## src/rtl/jtag_tap_regs.sv

```systemverilog
// JTAG IR/BYPASS/IDCODE register stage driven by the decoded TAP state; TDO is combinational.
// Optional USER DR is built only when JTAG_USER_DR_EN is defined; otherwise USER selects BYPASS.
module jtag_tap_regs #(
  parameter int              IR_W         = 4,
  parameter int              DR_W         = 8,
  parameter logic [31:0]     IDCODE       = 32'h1234_5679,
  parameter logic [IR_W-1:0] INSTR_IDCODE = IR_W'(4'h1),
  parameter logic [IR_W-1:0] INSTR_USER   = IR_W'(4'h2)
) (
  input  logic            CLK,
  input  logic            RESETN,
  input  logic [3:0]      state,
  input  logic            tdi,
  output logic            tdo,
  output logic            tdo_en,
  output logic [IR_W-1:0] ir,
  input  logic [DR_W-1:0] user_capture,
  output logic [DR_W-1:0] user_update,
  output logic            user_update_stb
);

  localparam logic [3:0] TLR    = 4'd15;
  localparam logic [3:0] CAP_DR = 4'd6;
  localparam logic [3:0] SH_DR  = 4'd2;
  localparam logic [3:0] UPD_DR = 4'd5;
  localparam logic [3:0] CAP_IR = 4'd14;
  localparam logic [3:0] SH_IR  = 4'd10;
  localparam logic [3:0] UPD_IR = 4'd13;

  logic [IR_W-1:0] ir_sr;
  logic [31:0]     id_sr;
  logic            byp;
  logic            sel_id;
  logic            sel_usr;
  logic            usr_lsb;

  // All-ones is always BYPASS, even if a parameter collides with it.
  assign sel_id = (ir == INSTR_IDCODE) && (ir != {IR_W{1'b1}});

  always_ff @(posedge CLK) begin
    if (!RESETN) begin
      ir    <= INSTR_IDCODE;
      ir_sr <= '0;
      id_sr <= '0;
      byp   <= 1'b0;
    end else begin
      case (state)
        TLR:    ir <= INSTR_IDCODE;
        CAP_IR: ir_sr <= IR_W'(1);
        SH_IR:  ir_sr <= {tdi, ir_sr[IR_W-1:1]};
        UPD_IR: ir <= ir_sr;
        CAP_DR: begin
          if (sel_id) id_sr <= IDCODE;
          else if (!sel_usr) byp <= 1'b0;
        end
        SH_DR: begin
          if (sel_id) id_sr <= {tdi, id_sr[31:1]};
          else if (!sel_usr) byp <= tdi;
        end
        default: ;
      endcase
    end
  end

`ifdef JTAG_USER_DR_EN
  logic [DR_W-1:0] usr_sr;

  assign sel_usr = (ir == INSTR_USER) && !sel_id && (ir != {IR_W{1'b1}});
  assign usr_lsb = usr_sr[0];

  always_ff @(posedge CLK) begin
    if (!RESETN) begin
      usr_sr          <= '0;
      user_update     <= '0;
      user_update_stb <= 1'b0;
    end else begin
      user_update_stb <= 1'b0;
      if (sel_usr) begin
        case (state)
          CAP_DR: usr_sr <= user_capture;
          // Shift form that also holds for a 1-bit register.
          SH_DR:  usr_sr <= (usr_sr >> 1) | (DR_W'(tdi) << (DR_W - 1));
          UPD_DR: begin
            user_update     <= usr_sr;
            user_update_stb <= 1'b1;
          end
          default: ;
        endcase
      end
    end
  end
`else
  logic unused_cap;

  assign sel_usr         = 1'b0;
  assign usr_lsb         = 1'b0;
  assign user_update     = '0;
  assign user_update_stb = 1'b0;
  assign unused_cap      = ^{user_capture, INSTR_USER};
`endif

  assign tdo_en = (state == SH_IR) || (state == SH_DR);

  always_comb begin
    tdo = 1'b0;
    if (state == SH_IR) tdo = ir_sr[0];
    else if (state == SH_DR) tdo = sel_id ? id_sr[0] : (sel_usr ? usr_lsb : byp);
  end

endmodule

```

## config.mk

```make
export PLATFORM = asap7
export DESIGN_NAME = jtag_tap_regs
export DESIGN_NICKNAME = d
export VERILOG_FILES = /design/src/rtl/jtag_tap_regs.sv
export SDC_FILE = /design/constraint.sdc
export NUM_CORES = 1
export LEC_CHECK = 0
export BUFFER_PORTS_ARGS = -buffer_cell BUFx2_ASAP7_75t_R
export CAP_MARGIN = 0
export CORE_ASPECT_RATIO = 1.75
export CORE_MARGIN = 2
export CORE_UTILIZATION = 35
export CORNER = WC
export CTS_CLUSTER_SIZE = 14
export DETAILED_ROUTE_END_ITERATION = 10
export GPL_TIMING_DRIVEN = 1
export PLACE_DENSITY = 0.52
export SLEW_MARGIN = 20
export SYNTH_ARGS = -nofsm -noshare
export SYNTH_HDL_FRONTEND = slang
export SYNTH_SLANG_ARGS = --single-unit
```

## constraint.sdc

```tcl
# times in ps, capacitances in fF
create_clock -name CLK -period 470 [get_ports CLK]
set_input_delay 70.5 -clock CLK [delete_from_list [all_inputs] [get_ports CLK]]
set_output_delay 70.5 -clock CLK [all_outputs]
set_load 1 [all_outputs]
```

## asap7_excerpts/config.mk

```make
# Excerpt of asap7/config.mk
# A value set with ?= is a default, which the design's own settings replace.
export DONT_USE_CELLS          = *x1p*_ASAP7* *xp*_ASAP7*
export DONT_USE_CELLS          += SDF* ICG*
export MIN_ROUTING_LAYER       ?= M2
export MIN_CLK_ROUTING_LAYER   ?= M4
export MAX_ROUTING_LAYER       ?= M7
```

## asap7_excerpts/tech.lef

```lef
# Excerpt of asap7/lef/asap7_tech_1x_201209.lef
LAYER M1
  TYPE ROUTING ;
  DIRECTION VERTICAL ;
  PITCH 0.036 ;
  WIDTH 0.018 ;
END M1
LAYER M2
  TYPE ROUTING ;
  DIRECTION HORIZONTAL ;
  WIDTH 0.018 ;
  PITCH 0.045 0.036 ;
END M2
LAYER M3
  TYPE ROUTING ;
  DIRECTION VERTICAL ;
  PITCH 0.036 ;
  WIDTH 0.018 ;
END M3
LAYER M4
  TYPE ROUTING ;
  DIRECTION HORIZONTAL ;
  PITCH 0.048 ;
  WIDTH 0.024 ;
END M4
LAYER M5
  TYPE ROUTING ;
  DIRECTION VERTICAL ;
  PITCH 0.048 ;
  WIDTH 0.024 ;
END M5
LAYER M6
  TYPE ROUTING ;
  DIRECTION HORIZONTAL ;
  PITCH 0.064 ;
  WIDTH 0.032 ;
END M6
LAYER M7
  TYPE ROUTING ;
  DIRECTION VERTICAL ;
  PITCH 0.064 ;
  WIDTH 0.032 ;
  TYPE ROUTING ;
  DIRECTION VERTICAL ;
END M7
# Excerpt of asap7/lef/asap7sc7p5t_28_R_1x_220121a.lef
SITE asap7sc7p5t
  CLASS CORE ;
  SIZE 0.054 BY 0.270 ;
END asap7sc7p5t
```

## asap7_excerpts/setRC.tcl

```tcl
# Excerpt of asap7/setRC.tcl
# Resistance in kohm and capacitance in fF, per um of wire. Final timing uses extracted values instead.
set_layer_rc -layer M2 -resistance 4.62311E-02 -capacitance 1.84542E-01
set_layer_rc -layer M3 -resistance 3.63251E-02 -capacitance 1.53955E-01
set_layer_rc -layer M4 -resistance 2.03083E-02 -capacitance 1.89434E-01
set_layer_rc -layer M5 -resistance 1.93005E-02 -capacitance 1.71593E-01
set_layer_rc -layer M6 -resistance 1.18619E-02 -capacitance 1.76146E-01
set_layer_rc -layer M7 -resistance 1.25311E-02 -capacitance 1.47030E-01
set_wire_rc -signal -resistance 3.23151E-02 -capacitance 1.73323E-01
set_wire_rc -clock -resistance 5.13971E-02 -capacitance 1.44549E-01
```

## asap7_excerpts/cells.lib

```liberty
/* An excerpt, not the whole library; the values are those that the flow read. Cells: for some kinds
   of gate, the type with the most instances after synthesis of the first run. It also covers part
   of the worst setup path after layout of the first run. Some of that path's arcs have their delay
   table, with only the index points near the path's slews and loads. Where several tables fit an
   arc's edges, the slowest sets its delay; tables that set no delay on this path are left out. The
   other tables are samples, cut to their first index points. All files have the units and
   conditions of the first. Everything else is left out. */
/* asap7/lib/NLDM/asap7sc7p5t_AO_RVT_SS_nldm_211120.lib.gz */
library (asap7sc7p5t_AO_RVT_SS_nldm_211120) {
  delay_model : table_lookup;
  capacitive_load_unit (1,ff);
  leakage_power_unit : "1pW";
  time_unit : "1ps";
  voltage_unit : "1V";
  nom_temperature : 100;
  nom_voltage : 0.63;
  operating_conditions (PVT_0P63V_100C) {
    process : 1;
    temperature : 100;
    voltage : 0.63;
  }
  lu_table_template (delay_template_7x7_x1) {
    variable_1 : input_net_transition;
    variable_2 : total_output_net_capacitance;
  }
  power_lut_template (power_template_7x7_x1) {
    variable_1 : input_transition_time;
    variable_2 : total_output_net_capacitance;
  }
  cell (AO33x2_ASAP7_75t_R) {
    area : 0.1458;
    pin (Y) {
      direction : output;
      function : "(A1 * A2 * A3) + (B1 * B2 * B3)";
      timing () {
        related_pin : "B2";
        timing_sense : positive_unate;
        timing_type : combinational;
        when : "(A1 * A2 * !A3 * B1 * B3)";
        cell_rise (delay_template_7x7_x1) {
          index_1 ("20, 40");
          index_2 ("1.44, 2.88");
          values ( \
            "46.2213, 53.3713", \
            "51.2884, 58.4152" \
          );
        }
      }
    }
    pin (A1) {
      direction : input;
      capacitance : 0.457158;
    }
    pin (A2) {
      direction : input;
      capacitance : 0.395074;
    }
    pin (A3) {
      direction : input;
      capacitance : 0.428775;
    }
    pin (B1) {
      direction : input;
      capacitance : 0.49015;
    }
    pin (B2) {
      direction : input;
      capacitance : 0.432394;
    }
    pin (B3) {
      direction : input;
      capacitance : 0.453133;
    }
  }
  cell (AOI21x1_ASAP7_75t_R) {
    area : 0.11664;
    leakage_power () {
      value : 1808.77;
    }
    pin (Y) {
      direction : output;
      function : "(!A1 * !B) + (!A2 * !B)";
      internal_power () {
        related_pin : "B";
        when : "(!A1 * !A2)";
        rise_power (power_template_7x7_x1) {
          index_1 ("5, 10");
          index_2 ("0.36, 0.72, 1.44");
          values ( \
            "0.200652, 0.203109, 0.205499", \
            "0.197194, 0.198497, 0.201879" \
          );
        }
      }
    }
    pin (A1) {
      direction : input;
      capacitance : 1.02945;
    }
    pin (A2) {
      direction : input;
      capacitance : 0.885352;
    }
    pin (B) {
      direction : input;
      capacitance : 1.06635;
    }
  }
}
/* asap7/lib/NLDM/asap7sc7p5t_INVBUF_RVT_SS_nldm_220122.lib.gz */
library (asap7sc7p5t_INVBUF_RVT_SS_nldm_211120) {
  lu_table_template (delay_template_7x7_x1) {
    variable_1 : input_net_transition;
    variable_2 : total_output_net_capacitance;
  }
  cell (BUFx2_ASAP7_75t_R) {
    area : 0.0729;
    leakage_power () {
      value : 1885.9;
    }
    pin (Y) {
      direction : output;
      function : "A";
      timing () {
        related_pin : "A";
        timing_sense : positive_unate;
        timing_type : combinational;
        cell_rise (delay_template_7x7_x1) {
          index_1 ("10, 20");
          index_2 ("1.44, 2.88");
          values ( \
            "26.3042, 31.6256", \
            "29.897, 35.1704" \
          );
        }
      }
    }
    pin (A) {
      direction : input;
      capacitance : 0.5065;
    }
  }
  cell (INVx3_ASAP7_75t_R) {
    area : 0.0729;
    pin (Y) {
      direction : output;
      function : "!A";
      timing () {
        related_pin : "A";
        timing_sense : negative_unate;
        timing_type : combinational;
        cell_fall (delay_template_7x7_x1) {
          index_1 ("40, 80");
          index_2 ("1.44, 2.88, 5.76");
          values ( \
            "14.9617, 19.5175, 26.2252", \
            "19.9924, 26.2912, 36.0137" \
          );
        }
      }
    }
    pin (A) {
      direction : input;
      capacitance : 1.64217;
    }
  }
}
/* asap7/lib/NLDM/asap7sc7p5t_SEQ_RVT_SS_nldm_220123.lib */
library (asap7sc7p5t_SEQ_RVT_SS_nldm_220123) {
  lu_table_template (delay_template_7x7) {
    variable_1 : input_net_transition;
    variable_2 : total_output_net_capacitance;
  }
  power_lut_template (passive_power_template_7x1) {
    variable_1 : input_transition_time;
  }
  cell (DFFHQNx1_ASAP7_75t_R) {
    area : 0.2916;
    leakage_power () {
      value : 3148.24;
    }
    pin (QN) {
      direction : output;
      function : "IQN";
      timing () {
        related_pin : "CLK";
        timing_sense : non_unate;
        timing_type : rising_edge;
        cell_rise (delay_template_7x7) {
          index_1 ("20, 40, 80");
          index_2 ("2.88, 5.76, 11.52");
          values ( \
            "94.5251, 115.641, 153.635", \
            "101.323, 122.435, 160.434", \
            "111.686, 132.8, 170.79" \
          );
        }
      }
    }
    pin (CLK) {
      direction : input;
      capacitance : 0.446638;
      internal_power () {
        when : "(!D * !QN)";
        fall_power (passive_power_template_7x1) {
          index_1 ("5, 10");
          values ( \
            "0.451302, 0.449199" \
          );
        }
      }
    }
    pin (D) {
      direction : input;
      capacitance : 0.524726;
    }
    ff (IQN,IQNN) {
      clocked_on : "CLK";
      next_state : "!D";
    }
  }
}
/* asap7/lib/NLDM/asap7sc7p5t_SIMPLE_RVT_SS_nldm_211120.lib.gz */
library (asap7sc7p5t_SIMPLE_RVT_SS_nldm_211120) {
  lu_table_template (delay_template_7x7_x1) {
    variable_1 : input_net_transition;
    variable_2 : total_output_net_capacitance;
  }
  cell (NAND2x1_ASAP7_75t_R) {
    area : 0.08748;
    pin (Y) {
      direction : output;
      function : "(!A) + (!B)";
      timing () {
        related_pin : "B";
        timing_sense : negative_unate;
        timing_type : combinational;
        cell_rise (delay_template_7x7_x1) {
          index_1 ("20, 40");
          index_2 ("0.72, 1.44");
          values ( \
            "17.548, 22.3197", \
            "23.1055, 29.3877" \
          );
        }
      }
    }
    pin (A) {
      direction : input;
      capacitance : 0.924899;
    }
    pin (B) {
      direction : input;
      capacitance : 0.924444;
    }
  }
  cell (OR4x1_ASAP7_75t_R) {
    area : 0.10206;
    leakage_power () {
      value : 1032.95;
    }
    pin (Y) {
      direction : output;
      function : "(A) + (B) + (C) + (D)";
    }
    pin (A) {
      direction : input;
      capacitance : 0.553988;
    }
    pin (B) {
      direction : input;
      capacitance : 0.50988;
    }
    pin (C) {
      direction : input;
      capacitance : 0.505853;
    }
    pin (D) {
      direction : input;
      capacitance : 0.524946;
    }
  }
  cell (OR4x2_ASAP7_75t_R) {
    area : 0.11664;
    pin (Y) {
      direction : output;
      function : "(A) + (B) + (C) + (D)";
      timing () {
        related_pin : "C";
        timing_sense : positive_unate;
        timing_type : combinational;
        cell_fall (delay_template_7x7_x1) {
          index_1 ("5, 10, 20");
          index_2 ("1.44, 2.88, 5.76");
          values ( \
            "69.5025, 76.8381, 88.2676", \
            "70.5827, 77.8912, 89.338", \
            "72.4896, 79.7931, 91.2368" \
          );
        }
      }
    }
    pin (A) {
      direction : input;
      capacitance : 0.552405;
    }
    pin (B) {
      direction : input;
      capacitance : 0.507768;
    }
    pin (C) {
      direction : input;
      capacitance : 0.505396;
    }
    pin (D) {
      direction : input;
      capacitance : 0.523285;
    }
  }
}
```

## Word level (Yosys, flattened, before mapping)

Index checks and enable logic that the tools add are counted.

| storage, ports and cells | value |
|---|---|
| input port bits | 15 |
| flip-flop bits (word level) | 41 |
| logic and storage cells | 34 |
| memory bits (writable) | 0 |
| output and inout bits | 15 |
| latch bits | 0 |
| memory bits (read-only) | 0 |
| memories kept | 0 |

| cells by class | value |
|---|---|
| multipliers | 0 |
| eq/ne operators | 12 |
| reduce and logical (&&, ||, !) cells | 7 |
| muxes and demuxes | 11 |
| shifts and indexed selects | 0 |
| div/mod/pow operators | 0 |
| bitwise gates (word level) | 0 |
| order comparisons | 0 |
| add/subtract/negate cells | 0 |

Operator list:

| operator | number |
|---|---|
| 2-to-1 mux 32 bit | 2 |
| case mux 32 bit (2 select lines) | 1 |
| == test 4 bit (second input constant) | 4 |
| case mux 4 bit (2 select lines) | 2 |
| != test 2 bit (second input constant) | 4 |
| AND reduction 3 bit | 2 |
| nonzero test 2 bit | 3 |
| 2-to-1 mux 1 bit | 5 |
| == test 4 x 1 -> 1 bit (second input constant) | 1 |
| == test 4 x 2 -> 1 bit (second input constant) | 1 |
| == test 4 x 3 -> 1 bit (second input constant) | 1 |
| != test 4 bit (second input constant) | 1 |
| case mux 1 bit (2 select lines) | 1 |
| logical AND 1 bit | 1 |
| logical OR 1 bit | 1 |

## Depth between registers and ports, before layout

Gate-level depths: netlist of the first run.

| depth | value |
|---|---|
| depth in word-level cells | 5 |
| depth in mapped cells | 6 |
| depth with buffers taken out | 4 |

## Least setup slack after synthesis of the first run

No wires, ideal clock.

| timing path | value |
|---|---|
| kind | register to output |
| start point | register ir[0] |
| end point | output tdo |
| arrival | 298.4 ps |
| slack | 101.1 ps |
| required time | 399.5 ps |
| cell stages (with the launch flop) | 7 |
| path through | DFFHQNx1 > INVx2 > AND4x1 > BUFx3 > BUFx3 > NAND2x1 > AO33x2 |

| on the way | value |
|---|---|
| word-level cells in the longest chain between the ends | 5 |
| elaborated cells between the ends (all ways) | 6 |

Ends and longest elaborated chain:

| item | RTL line | RTL |
|---|---|---|
| start: declaration | 16 | `output logic [IR_W-1:0] ir,` |
| start signal: assignment | 51 | `UPD_IR: ir <= ir_sr;` |
| == test 4 x 1 -> 1 bit / != test 4 bit (equally long branches) | 38 | `assign sel_id = (ir == INSTR_IDCODE) && (ir != {IR_W{1'b1}});` |
| logical AND 1 bit * | 38 |  |
| 2-to-1 mux 1 bit * (2 in series) | 107 | `else if (state == SH_DR) tdo = sel_id ? id_sr[0] : (sel_usr ? usr_lsb : byp);` |
| 2-to-1 mux 1 bit * | 106 | `if (state == SH_IR) tdo = ir_sr[0];` |
| end: declaration | 14 | `output logic tdo,` |

Mark *: on every way between the ends. The rest lies on a longest branch, timed or not.

## Final worst setup path of the first run

| timing path | value |
|---|---|
| start point | register ir[1] |
| end point | output tdo |

Same word-level chain as after synthesis.

## Cells and area after synthesis of the first run, for the excerpt's cell types

Instances and area:

| library cell | number | area (sq um) |
|---|---|---|
| DFFHQNx1 | 41 | 11.956 |
| BUFx2 | 27 | 1.968 |
| OR4x1 | 18 | 1.837 |
| AOI21x1 | 17 | 1.983 |
| NAND2x1 | 2 | 0.175 |
| AO33x2 | 1 | 0.146 |
| INVx3 | 1 | 0.073 |
| types not in the excerpt (19) | 100 | 10.235 |
| total | 207 | 28.373 |

## Slew, load and delay along the final worst setup path of the first run

Extracted parasitics: loads include the wires, and delays are computed at the effective capacitance, not at the whole load.

| start of the path | value |
|---|---|
| kind | register to output |
| clock arrival at the launching flip-flop | 82.1 ps |

Arc by arc:

| library cell | timing arc | edge in and out | input wire delay (ps) | input slew (ps) | fanout | load capacitance (fF) | arc delay (ps) |
|---|---|---|---|---|---|---|---|
| DFFHQNx1 | CLK->QN | rise->rise | 0.0 | 37.8 | 3 | 3.02 | 101.5 |
| INVx3 | A->Y | rise->fall | 0.3 | 61.4 | 2 | 1.24 | 16.9 |
| OR4x2 | C->Y | fall->fall | 0.1 | 17.5 | 2 | 2.54 | 77.4 |
| NAND2x1 | B->Y | fall->rise | 0.5 | 34.1 | 1 | 0.86 | 22.6 |
| AO33x2 | B2->Y | rise->rise | 0.1 | 31.3 | 1 | 0.63 | 45.1 |
| BUFx2 | A->Y | rise->rise | 0.1 | 19.4 | 1 | 1.33 | 29.3 |

| end of the path | value |
|---|---|
| arrival | 376.0 ps |
| required time | 399.5 ps |
| slack | 23.5 ps |

==> results by group, run 1 <==
Routing
  – Router iterations before antenna repair: 2
  – Vias: roughly 1900
  – Residual DRC count: 0
  – Initial DRC Count: 55
  – Drt via density: 6.059
  – Final ANT Viol Nets: 0
  – Drt wl/cell: 1.785 um
  – DRT Wirelength: ~550 um

Layout
  – Most frequent cells in the layout: DFFHQNx1 (41), BUFx2 (26), AO21x1 (17), OR4x1 (17), AOI21x1 (17)
  – Share of cells above drive strength 1: 27.15%
  – Area of the multi-input gates: between 10 and 15 um^2
  – Sequential cell area: 11.96 um^2
  – Nets@finish: 235
  – Synth-to-Final Area Change: 11.72%
  – Fillers: about 430
  – Leading cell type in the layout, fill and taps excluded: DFFHQNx1
  – Antenna diode count: 0

Worst setup path
  – Critical Path RT: around 400 ps
  – Reg2reg path depth: 6
  – Crit path largest cell delay: about 100 ps
  – Worst r2r src: ir[1]$_SDFFE_PN0P_
  – CP max-delay cell: DFFHQNx1
  – Critical Path Fanout Max: 3
  – Flop2flop setup slack: about 65 ps
  – Crit end category: output pin
  – CP bufs+invs: 2
  – Worst path cell trace: INVx3, OR4x2, NAND2x1, AO33x2, BUFx2
  – CP top delay family: flip-flops
  – WP data arrival: approximately 380 ps
  – FF-to-FF End: id_sr[17]$_SDFFE_PN0P_
  – Startpoint types: flop
  – Worst setup path class: reg2out
  – Worst path depth: 5

Clock tree
  – H-tree levels: 2
  – Clock Tree Buf Depth: 2
  – Clock latency on the worst-skew pair: between 80 and 90 ps
  – Num Clock Sinks: around 40
  – CTS tree: done
  – Cts bufs inserted: 5
  – Post-cts hold buffer count: 0
  – Clock root buffer: BUFx4
  – CTS clk-pin slew, worst paths: between 30 and 40 ps

Timing
  – Max frequency: about 2.2 GHz
  – Final critical-path required period: approximately 450 ps
  – RSZ-0062 raised after global routing: no
  – Final setup violation count: 0
  – Final hold vios: 0
  – Period utilisation layout: 95.00%
  – Setup TNS Final: 0 ps
  – Hold WS: 28.16 ps
  – Post-route clock skew: ~5.7 ps
  – Count of final max-slew check failures: 0
  – Least-Margin Pin Slew: roughly 120 ps
  – Relative slew slack: a little under two thirds

Logic synthesis
  – Synth Instances: between 200 and 250
  – Unique masters post-synth: 26
  – Synthesized flop and latch total: 41
  – Avg Inst Size Synth: around 0.14 um^2
  – Post-synthesis sequential area ratio: between 40 and 50%
  – Synth warnings: 1
  – Mapped Area: 28.37 um^2

Floorplan
  – Chip width: 10.81 um
  – Die Area: roughly 170 um^2
  – Num ports: 30
  – Rows: between 40 and 50
  – Core area: 78.37 um^2
  – Initial core utilization: between 30% and 40%
  – Die H: roughly 16 um

Placed design
  – Port Buf Inserts: 12
  – Placed wire-length estimate: 377 um
  – Placer Congestion: ~0.55

Power and ir drop
  – Int Pwr: approximately 0.11 mW
  – Comb power frac: under 10%
  – Sequential Power Share: roughly 58%
  – Switching Share: 25.66%
  – Final Power: about 0.15 mW
  – Worst vdd rail ir drop: between 1000 and 1500 uV
  – Clock share of power: between 30% and 40%
  – P_leak: ~370 nW
  – Net Sw Power: ~0.038 mW
  – PwrDens: roughly 4600 nW/um^2

GRT
  – Vias in the first global route: ~1800
  – Tot GR Track Use: under 10%
  – Largest net degree at the start of global routing: 32
  – Total grt overflow: 0
  – Global-route wire length before repair: approximately 900 um

Flow run
  – Max-Cap Viols: 0

Hold path
  – HP Start: RESETN
  – Hold EP: ir[0]$_SDFFE_PN1P_
  – Hold WC Path Type: in2reg
  – WHS Path Cells: 2

Status
  – Status: complete, no violations
repair_timing:
item / in CTS / in global routing
setup buffers: 4 / 2
resized for setup: 2 / 0
setup endpoints to repair: 1 / 1
pin swaps: 1 / 0
synthesized netlist by cell type:
master	number	area share (%)
BUFx12f	1	0.92
BUFx3	3	0.92
OA21x2	5	1.8
OR2x2	1	0.31
TIELOx1	1	0.15
AND4x1	15	5.4
NAND2x2	1	0.51
NOR2x1	4	1.2
NAND2x1	2	0.62
DFFHQNx1	41	42
INVx2	2	0.41
OAI21x1	3	1.2
OR3x1	4	1.2
AO21x1	17	5.2
AND2x2	4	1.2
AO33x2	1	0.51
BUFx6f	1	0.51
INVx1	9	1.4
INVx3	1	0.26
OR4x1	18	6.5
OA211x2	3	1.2
AND3x1	11	3.4
BUFx2	27	6.9
AOI211x1	14	8.6
AOI21x1	17	7.0
INVx4	1	0.31
worst register-to-register path: cells and delay by family (launching register included):
| family | cells | stage delay, ps |
|---|---|---|
| AO/OA/AOI/OAI | 1 | 19 |
| buffers and inverters | 3 | 117 |
| flip-flops | 1 | 101 |
| AND/OR/NAND/NOR | 2 | 143 |
per-stage QoR:
stage / utilization [%] / instance area [um^2] / std cells / setup WS (ps)
detailed placement: 38.87 / 30.46 / 293 / 68.55
floorplan: - / 28.72 / 215 / 101.1
finish: 40.45 / 31.70 / 307 / 23.49
CTS: 40.26 / 31.55 / 305 / 8.767
global placement: 38.87 / 30.46 / 293 / 68.82
global route: 40.45 / 31.70 / 307 / 5.017
cells by family (layout without fill, tap and decap cells):
logic type      count (synthesis)  in the layout  synth area share, %
compound gates                 60             60                25.64
other cells                     1              9               0.1542
flops                          41             41                42.14
buf+inv                        45             51                11.66
simple gates                   60             60                20.40
how the worst max path moves through the flow:
stage / slack (ps) / startpoint / to
4_1_cts: 9 / ir[0]$_SDFFE_PN1P_ / tdo
2_1_floorplan: 101 / ir[0]$_SDFFE_PN1P_ / tdo
5_1_grt: 5 / ir[1]$_SDFFE_PN0P_ / tdo
3_3_place_gp: 69 / ir[2]$_SDFFE_PN0P_ / tdo
3_5_place_dp: 69 / ir[2]$_SDFFE_PN0P_ / tdo
6_report: 23 / ir[1]$_SDFFE_PN0P_ / tdo
layer usage:
| metal | track usage [%] | up-vias | wire length, um |
|---|---|---|---|
| M7 | 0 | - | 0 |
| M6 | 0 | 0 | 0 |
| M5 | 1.628 | 0 | 21 |
| M4 | 1.374 | 16 | 39 |
| M3 | 8.361 | 72 | 275 |
| M2 | 8.532 | 1020 | 211 |
| M1 | - | 752 | - |
cell type report:
| type | count | area share (%) |
|---|---|---|
| flip-flops and latches | 41 | 37.72 |
| inverters | 13 | 2.162 |
| well taps | 86 | 7.912 |
| tie cells | 9 | 1.242 |
| clock inverters | 1 | 0.2300 |
| multi-input cells | 120 | 41.31 |
| repair buffers | 30 | 7.222 |
| clock buffers | 7 | 2.208 |
power groups by stage:
stage          combinational (mW)  sequential [mW]  clock (mW)
2_1_floorplan              0.0135           0.0883           0
3_3_place_gp               0.0144           0.0884           0
3_5_place_dp               0.0143           0.0884           0
4_1_cts                    0.0146           0.0851      0.0486
5_1_grt                    0.0156           0.0851      0.0516
6_report                   0.0146           0.0851      0.0475
registers in the layout, indices dropped and copies added (netlist names):
register,cells
ir,4
byp,1
id_sr,32
ir_sr,4
Power figures use the tool's default switching activity.
==> inputs of run 2 (changes only) <==
==> constraint.sdc (replaced) <==
# times in ps, capacitances in fF
create_clock -name CLK -period 470 [get_ports CLK]
set_input_delay 94 -clock CLK [delete_from_list [all_inputs] [get_ports CLK]]
set_output_delay 94 -clock CLK [all_outputs]
set_load 1 [all_outputs]
==> results by group, run 2 (synthesized netlist as in run 1, its figures left out) <==
Timing
  – Count of final max-slew check failures: 0 (unchanged)
  – Period utilisation layout: 97.05% (was 95.00%)
  – Final critical-path required period: 456.1 ps (was 446.5 ps)
  – Post-route clock skew: 4.791 ps (was 5.740 ps)
  – Setup WS post-layout: 13.87 ps (was 23.49 ps)
  – Least-Margin Pin Slew: 160.7 ps (was 116.3 ps)
  – Relative slew slack: 49.77% (was 63.66%)
  – Final hold vios: 0 (unchanged)
  – Final setup violation count: 0 (unchanged)
  – Max frequency: 2.192 GHz (was 2.240 GHz)
  – RSZ-0062 raised after global routing: no (unchanged)
  – Hold WS: 53.64 ps (was 28.16 ps)
  – Setup TNS Final: 0 ps (unchanged)

Floorplan
  – Num ports: 30 (unchanged)
  – Rows: 43 (unchanged)
  – Chip width: 10.81 um (unchanged)
  – Core area: 78.37 um^2 (unchanged)
  – Die Area: 171.9 um^2 (unchanged)
  – Die H: 15.91 um (unchanged)
  – Initial core utilization: 36.20% (unchanged)

Placed design
  – Placed wire-length estimate: 370.3 um (was 377 um)
  – Placer Congestion: 0.5382 (was 0.5460)
  – Worst slack, placed: 64.46 ps (was 68.55 ps)
  – Placed Cells: 292 (was 293)
  – Placement Cell Area: 30.36 um^2 (was 30.46 um^2)
  – Port Buf Inserts: 12 (unchanged)

Layout
  – Leading cell type in the layout, fill and taps excluded: DFFHQNx1 (unchanged)
  – Share of cells above drive strength 1: 24.88% (was 27.15%)
  – Final core occ: 39.94% (was 40.45%)
  – Top Registers: id_sr: 32 flops, ir: 4 flops, ir_sr: 4 flops (unchanged)
  – Nets@finish: 231 (was 235)
  – Synth-to-Final Area Change: 10.33% (was 11.72%)
  – Fillers: 397 (was 426)
  – Largest register FFs: 32 (unchanged)
  – Non-filler cells, final: 303 (was 307)
  – Post-route cell area: 31.30 um^2 (was 31.70 um^2)
  – Area of the multi-input gates: 13.06 um^2 (was 13.09 um^2)
  – Most frequent cells in the layout: DFFHQNx1 (41), BUFx2 (26), OR4x1 (18), AO21x1 (17), AOI21x1 (17) (was DFFHQNx1 (41), BUFx2 (26), AO21x1 (17), OR4x1 (17), AOI21x1 (17))
  – Register with the most flip-flops: id_sr (unchanged)
  – Sequential cell area: 11.96 um^2 (unchanged)
  – Antenna diode count: 0 (unchanged)

GRT
  – Total grt overflow: 0 (unchanged)
  – Busiest layer in global routing: M3 (was M2)
  – Global-route wire length before repair: 855 um (was 880 um)
  – Largest net degree at the start of global routing: 35 (was 32)
  – M3 GRT Util: 8.273% (was 8.361%)
  – M4 Use GR: 1.374% (unchanged)
  – Vias in the first global route: 1737 (was 1759)
  – Tot GR Track Use: 3.991% (was 4.099%)
  – M2 Use GR: 7.879% (was 8.532%)

Power and ir drop
  – Worst vdd rail ir drop: 1362 uV (was 1218 uV)
  – Switching Share: 24.74% (was 25.66%)
  – Sequential Power Share: 59.0% (was 57.8%)
  – Clock share of power: 31.2% (was 32.3%)
  – Final Power: 0.1444 mW (was 0.1472 mW)
  – P_leak: 357.4 nW (was 367.7 nW)
  – PwrDens: 4612 nW/um^2 (was 4643 nW/um^2)
  – Net Sw Power: 0.03572 mW (was 0.03777 mW)
  – Int Pwr: 0.1083 mW (was 0.1090 mW)
  – Comb power frac: 9.8% (was 9.9%)

Worst setup path
  – Startpoint types: flop (unchanged)
  – WP data arrival: 362 ps (was 376 ps)
  – Critical Path Fanout Max: 3 (unchanged)
  – Worst setup path class: reg2out (unchanged)
  – Crit end category: output pin (unchanged)
  – Critical Path RT: 376 ps (was 400 ps)

Clock tree
  – Clock latency on the worst-skew pair: 81 ps (was 82 ps)
  – Post-CTS Resized: 0 (was 2)
  – H-tree levels: 2 (unchanged)
  – Cts bufs inserted: 5 (unchanged)
  – Num Clock Sinks: 41 (unchanged)
  – CTS tree: done (unchanged)
  – CTS clk-pin slew, worst paths: 35 ps (was 38 ps)
  – Post-cts hold buffer count: 0 (unchanged)
  – Clock Tree Buf Depth: 2 (unchanged)
  – Clock root buffer: BUFx4 (unchanged)

Routing
  – Router iterations before antenna repair: 2 (unchanged)
  – Drt wl/cell: 1.785 um (about the same)
  – Final ANT Viol Nets: 0 (unchanged)
  – Residual DRC count: 0 (unchanged)
  – DRT Wirelength: 541 um (was 548 um)
  – Initial DRC Count: 30 (was 55)
  – Drt via density: 6.132 (was 6.059)
  – Vias: 1858 (was 1860)

Hold path
  – Hold WC Path Type: in2reg (unchanged)

Status
  – Status: complete, no violations (unchanged)

Flow run
  – Max-Cap Viols: 0 (unchanged)
run 2: changes by cell type in the layout (fill, tap and decap cells not counted), sizes merged:
cell  change
BUF       -3
INV       -1
run 2: worst paths after layout:
| check | cells past startpoint | to | slack (ps) | start |
|---|---|---|---|---|
| min | 2 | ir[0]$_SDFFE_PN1P_ | 54 | RESETN |
| min reg2reg | 1 | id_sr[6]$_SDFFE_PN0P_ | 85 | id_sr[6]$_SDFFE_PN0P_ |
| max reg2reg | 5 | id_sr[12]$_SDFFE_PN0P_ | 97 | ir[2]$_SDFFE_PN0P_ |
| max | 5 | tdo | 14 | ir[3]$_SDFFE_PN0P_ |
run 2: cell type report:
| class | instances | area share (%) |
|---|---|---|
| Sequential cell | 41 | 38.19 |
| Tie cell | 9 | 1.258 |
| Tap cell | 86 | 8.011 |
| Clock buffer | 8 | 2.329 |
| Multi-Input combinational cell | 120 | 41.73 |
| Timing Repair Buffer | 26 | 6.288 |
| Inverter | 13 | 2.189 |
run 2: timing repair:
item,in CTS,in global routing
pin swaps,0,1
setup buffers,1,2
setup endpoints to repair,1,1
cloned,0,0
run 2: critical path, cell delays in order (launching register included):
cell and delay [ps]:
DFFHQNx1 100, INVx2 19, OR4x1 67, NAND2x1 21, AO33x2 45, BUFx2 30
run 2: routing by layer:
layer  routed length [um]  vias up
M2                    215     1028
M1                      -      744
M3                    269       69
M5                     23        0
M6                      0        0
M4                     33       17
M7                      0        -
run 2: power by group through the flow:
stage          combinational, mW  clock (mW)  sequential [mW]
2_1_floorplan             0.0135           0           0.0883
3_3_place_gp              0.0142           0           0.0884
3_5_place_dp              0.0142           0           0.0884
4_1_cts                   0.0143      0.0463           0.0852
5_1_grt                   0.0151      0.0489           0.0852
6_report                  0.0142      0.0450           0.0852
==> inputs of run 3 (changes only) <==
--- a/config.mk
+++ b/config.mk
@@ -9,12 +9,12 @@
 export CAP_MARGIN = 0
 export CORE_ASPECT_RATIO = 1.75
 export CORE_MARGIN = 2
-export CORE_UTILIZATION = 35
+export CORE_UTILIZATION = 25
 export CORNER = WC
 export CTS_CLUSTER_SIZE = 14
 export DETAILED_ROUTE_END_ITERATION = 10
 export GPL_TIMING_DRIVEN = 1
-export PLACE_DENSITY = 0.52
+export PLACE_DENSITY = 0.4
 export SLEW_MARGIN = 20
 export SYNTH_ARGS = -nofsm -noshare
 export SYNTH_HDL_FRONTEND = slang
==> constraint.sdc (replaced) <==
# times in ps, capacitances in fF
create_clock -name CLK -period 590 [get_ports CLK]
set_input_delay 118 -clock CLK [delete_from_list [all_inputs] [get_ports CLK]]
set_output_delay 118 -clock CLK [all_outputs]
set_load 1 [all_outputs]
==> results by group, run 3 (synthesized netlist as in run 1, its figures left out) <==
Timing
  – Period utilisation layout: between 80% and 90%
  – Setup WS post-layout: 81.07 ps (was 13.87 ps)
  – Setup TNS Final: 0 ps (unchanged)
  – Final hold vios: 0 (unchanged)
  – Final critical-path required period: 508.9 ps
  – Max frequency: roughly 2.0 GHz
  – Final setup violation count: 0 (unchanged)
  – RSZ-0062 raised after global routing: no (unchanged)
  – Relative slew slack: 45.81% (was 49.77%)
  – Least-Margin Pin Slew: 173.4 ps (was 160.7 ps)
  – Post-route clock skew: 5.219 ps (was 4.791 ps)
  – Count of final max-slew check failures: 0 (unchanged)

Layout
  – Synth-to-Final Area Change: 10.79% (was 10.33%)
  – Top Registers: id_sr: 32 flops, ir: 4 flops, ir_sr: 4 flops (unchanged)
  – Largest register FFs: 32 (unchanged)
  – Post-route cell area: 31.43 um^2 (was 31.30 um^2)
  – Nets@finish: 226 (was 231)
  – Share of cells above drive strength 1: 22.75% (was 24.88%)
  – Non-filler cells, final: 313 (was 303)
  – Most frequent cells in the layout: DFFHQNx1 (41), BUFx2 (19), OR4x1 (18), AO21x1 (17), AOI21x1 (17) (was DFFHQNx1 (41), BUFx2 (26), OR4x1 (18), AO21x1 (17), AOI21x1 (17))
  – Leading cell type in the layout, fill and taps excluded: DFFHQNx1 (unchanged)
  – Antenna diode count: 0 (unchanged)
  – Register with the most flip-flops: id_sr (unchanged)

Clock tree
  – H-tree levels: 2 (unchanged)
  – Post-CTS Resized: 0 (unchanged)
  – CTS tree: done (unchanged)
  – Post-CTS Setup Bufs: 0 (was 1)
  – CTS clk-pin slew, worst paths: 34 ps (was 35 ps)
  – Num Clock Sinks: 41 (unchanged)
  – Cts bufs inserted: 5 (unchanged)
  – Clock root buffer: BUFx4 (unchanged)
  – Clock Tree Buf Depth: 2 (unchanged)
  – Post-cts hold buffer count: 0 (unchanged)
  – Clock latency on the worst-skew pair: 82 ps (was 81 ps)

Worst setup path
  – Critical Path RT: 472 ps (was 376 ps)
  – Reg2reg path depth: 5 (unchanged)
  – WP data arrival: 391 ps (was 362 ps)
  – Worst path cell trace: AND4x1, NAND2x1, AO33x2, BUFx2 (was INVx2, OR4x1, NAND2x1, AO33x2, BUFx2)
  – Flop2flop setup slack: 207 ps (was 97 ps)
  – CP top delay family: flip-flops (unchanged)
  – Startpoint types: flop (unchanged)
  – Worst r2r src: ir[2]$_SDFFE_PN0P_ (unchanged)
  – Worst setup path class: reg2out (unchanged)
  – CP max-delay cell: DFFHQNx1 (unchanged)
  – Critical Path Fanout Max: 4 (was 3)
  – Crit end category: output pin (unchanged)
  – FF-to-FF End: id_sr[30]$_SDFFE_PN0P_ (was id_sr[12]$_SDFFE_PN0P_)
  – Crit path largest cell delay: 109 ps (was 100 ps)
  – CP bufs+invs: 1 (was 2)

Power and ir drop
  – Final Power: 0.1153 mW (was 0.1444 mW)
  – P_leak: 351.8 nW (was 357.4 nW)
  – PwrDens: 3669 nW/um^2 (was 4612 nW/um^2)
  – Worst vdd rail ir drop: 810.5 uV (was 1362 uV)

GRT
  – Vias in the first global route: 1777 (was 1737)
  – Largest net degree at the start of global routing: 32 (was 35)
  – Total grt overflow: 0 (unchanged)
  – Tot GR Track Use: 3.511% (was 3.991%)
  – Global-route wire length before repair: 966 um (was 855 um)

Placed design
  – Port Buf Inserts: 12 (unchanged)
  – Placed Cells: 304 (was 292)
  – Placed wire-length estimate: 401.8 um (was 370.3 um)
  – Worst slack, placed: 134.8 ps (was 64.46 ps)
  – Placer Congestion: 0.5117 (was 0.5382)
  – Placement Cell Area: 30.50 um^2 (was 30.36 um^2)

Routing
  – Router iterations before antenna repair: 4 (was 2)
  – Drt via density: 5.872 (was 6.132)
  – Initial DRC Count: 41 (was 30)
  – Residual DRC count: 0 (unchanged)
  – DRT Wirelength: 610 um (was 541 um)
  – Drt wl/cell: 1.949 um (was 1.785 um)
  – Vias: 1838 (was 1858)
  – Final ANT Viol Nets: 0 (unchanged)

Floorplan
  – Core area: 110.1 um^2 (was 78.37 um^2)
  – Die H: 18.09 um (was 15.91 um)
  – Rows: 51 (was 43)
  – Chip width: 12.05 um (was 10.81 um)
  – Num ports: 30 (unchanged)
  – Die Area: 218.1 um^2 (was 171.9 um^2)
  – Initial core utilization: 25.78% (was 36.20%)

Hold path
  – Hold EP: ir[0]$_SDFFE_PN1P_ (unchanged)
  – WHS Path Cells: 2 (unchanged)
  – Hold WC Path Type: in2reg (unchanged)
  – HP Start: RESETN (unchanged)

Flow run
  – Max-Cap Viols: 0 (unchanged)

Status
  – Status: complete, no violations (unchanged)
run 3: stage by stage:
step | utilization (%) | hold slack, ps
final | 28.56 | 79.78
after global routing | 28.56 | 79.52
after CTS | 28.35 | 77.56
after detailed placement | 27.72 | 83.67
after global placement | 27.72 | 84.05
after floorplan | - | 81.30
run 3: report_power, final:
part	switching, mW	internal, mW
clock network	0.0203	0.0157
registers	0.00103	0.0668
logic	0.00762	0.00357
run 3: final cells by class:
type                    count  area, um^2
multi-input cells         120       13.06
inverters                  13      0.6853
well taps                 102       2.974
repair buffers             21       1.662
tie cells                   9      0.3937
clock buffers               7      0.6998
fillers                   537       78.62
flip-flops and latches     41       11.96
run 3: worst max-delay path by stage:
| stage | from | end | slack (ps) | depth (start not counted) |
|---|---|---|---|---|
| 2_1_floorplan | ir[0]$_SDFFE_PN1P_ | tdo | 174 | 6 |
| 3_3_place_gp | state[0] | tdo | 135 | 6 |
| 3_5_place_dp | state[0] | tdo | 135 | 6 |
| 4_1_cts | ir[2]$_SDFFE_PN0P_ | tdo | 78 | 4 |
| 5_1_grt | ir[2]$_SDFFE_PN0P_ | tdo | 69 | 4 |
| 6_report | ir[2]$_SDFFE_PN0P_ | tdo | 81 | 4 |
run 3: routing by layer:
metal  track usage, %  wire length (um)  vias up
M1                  -                 -      733
M2              7.079               234     1020
M3              7.364               325       68
M4              1.223                31       17
M5              1.355                18        0
M6                  0                 0        0
M7                  0                 0        -
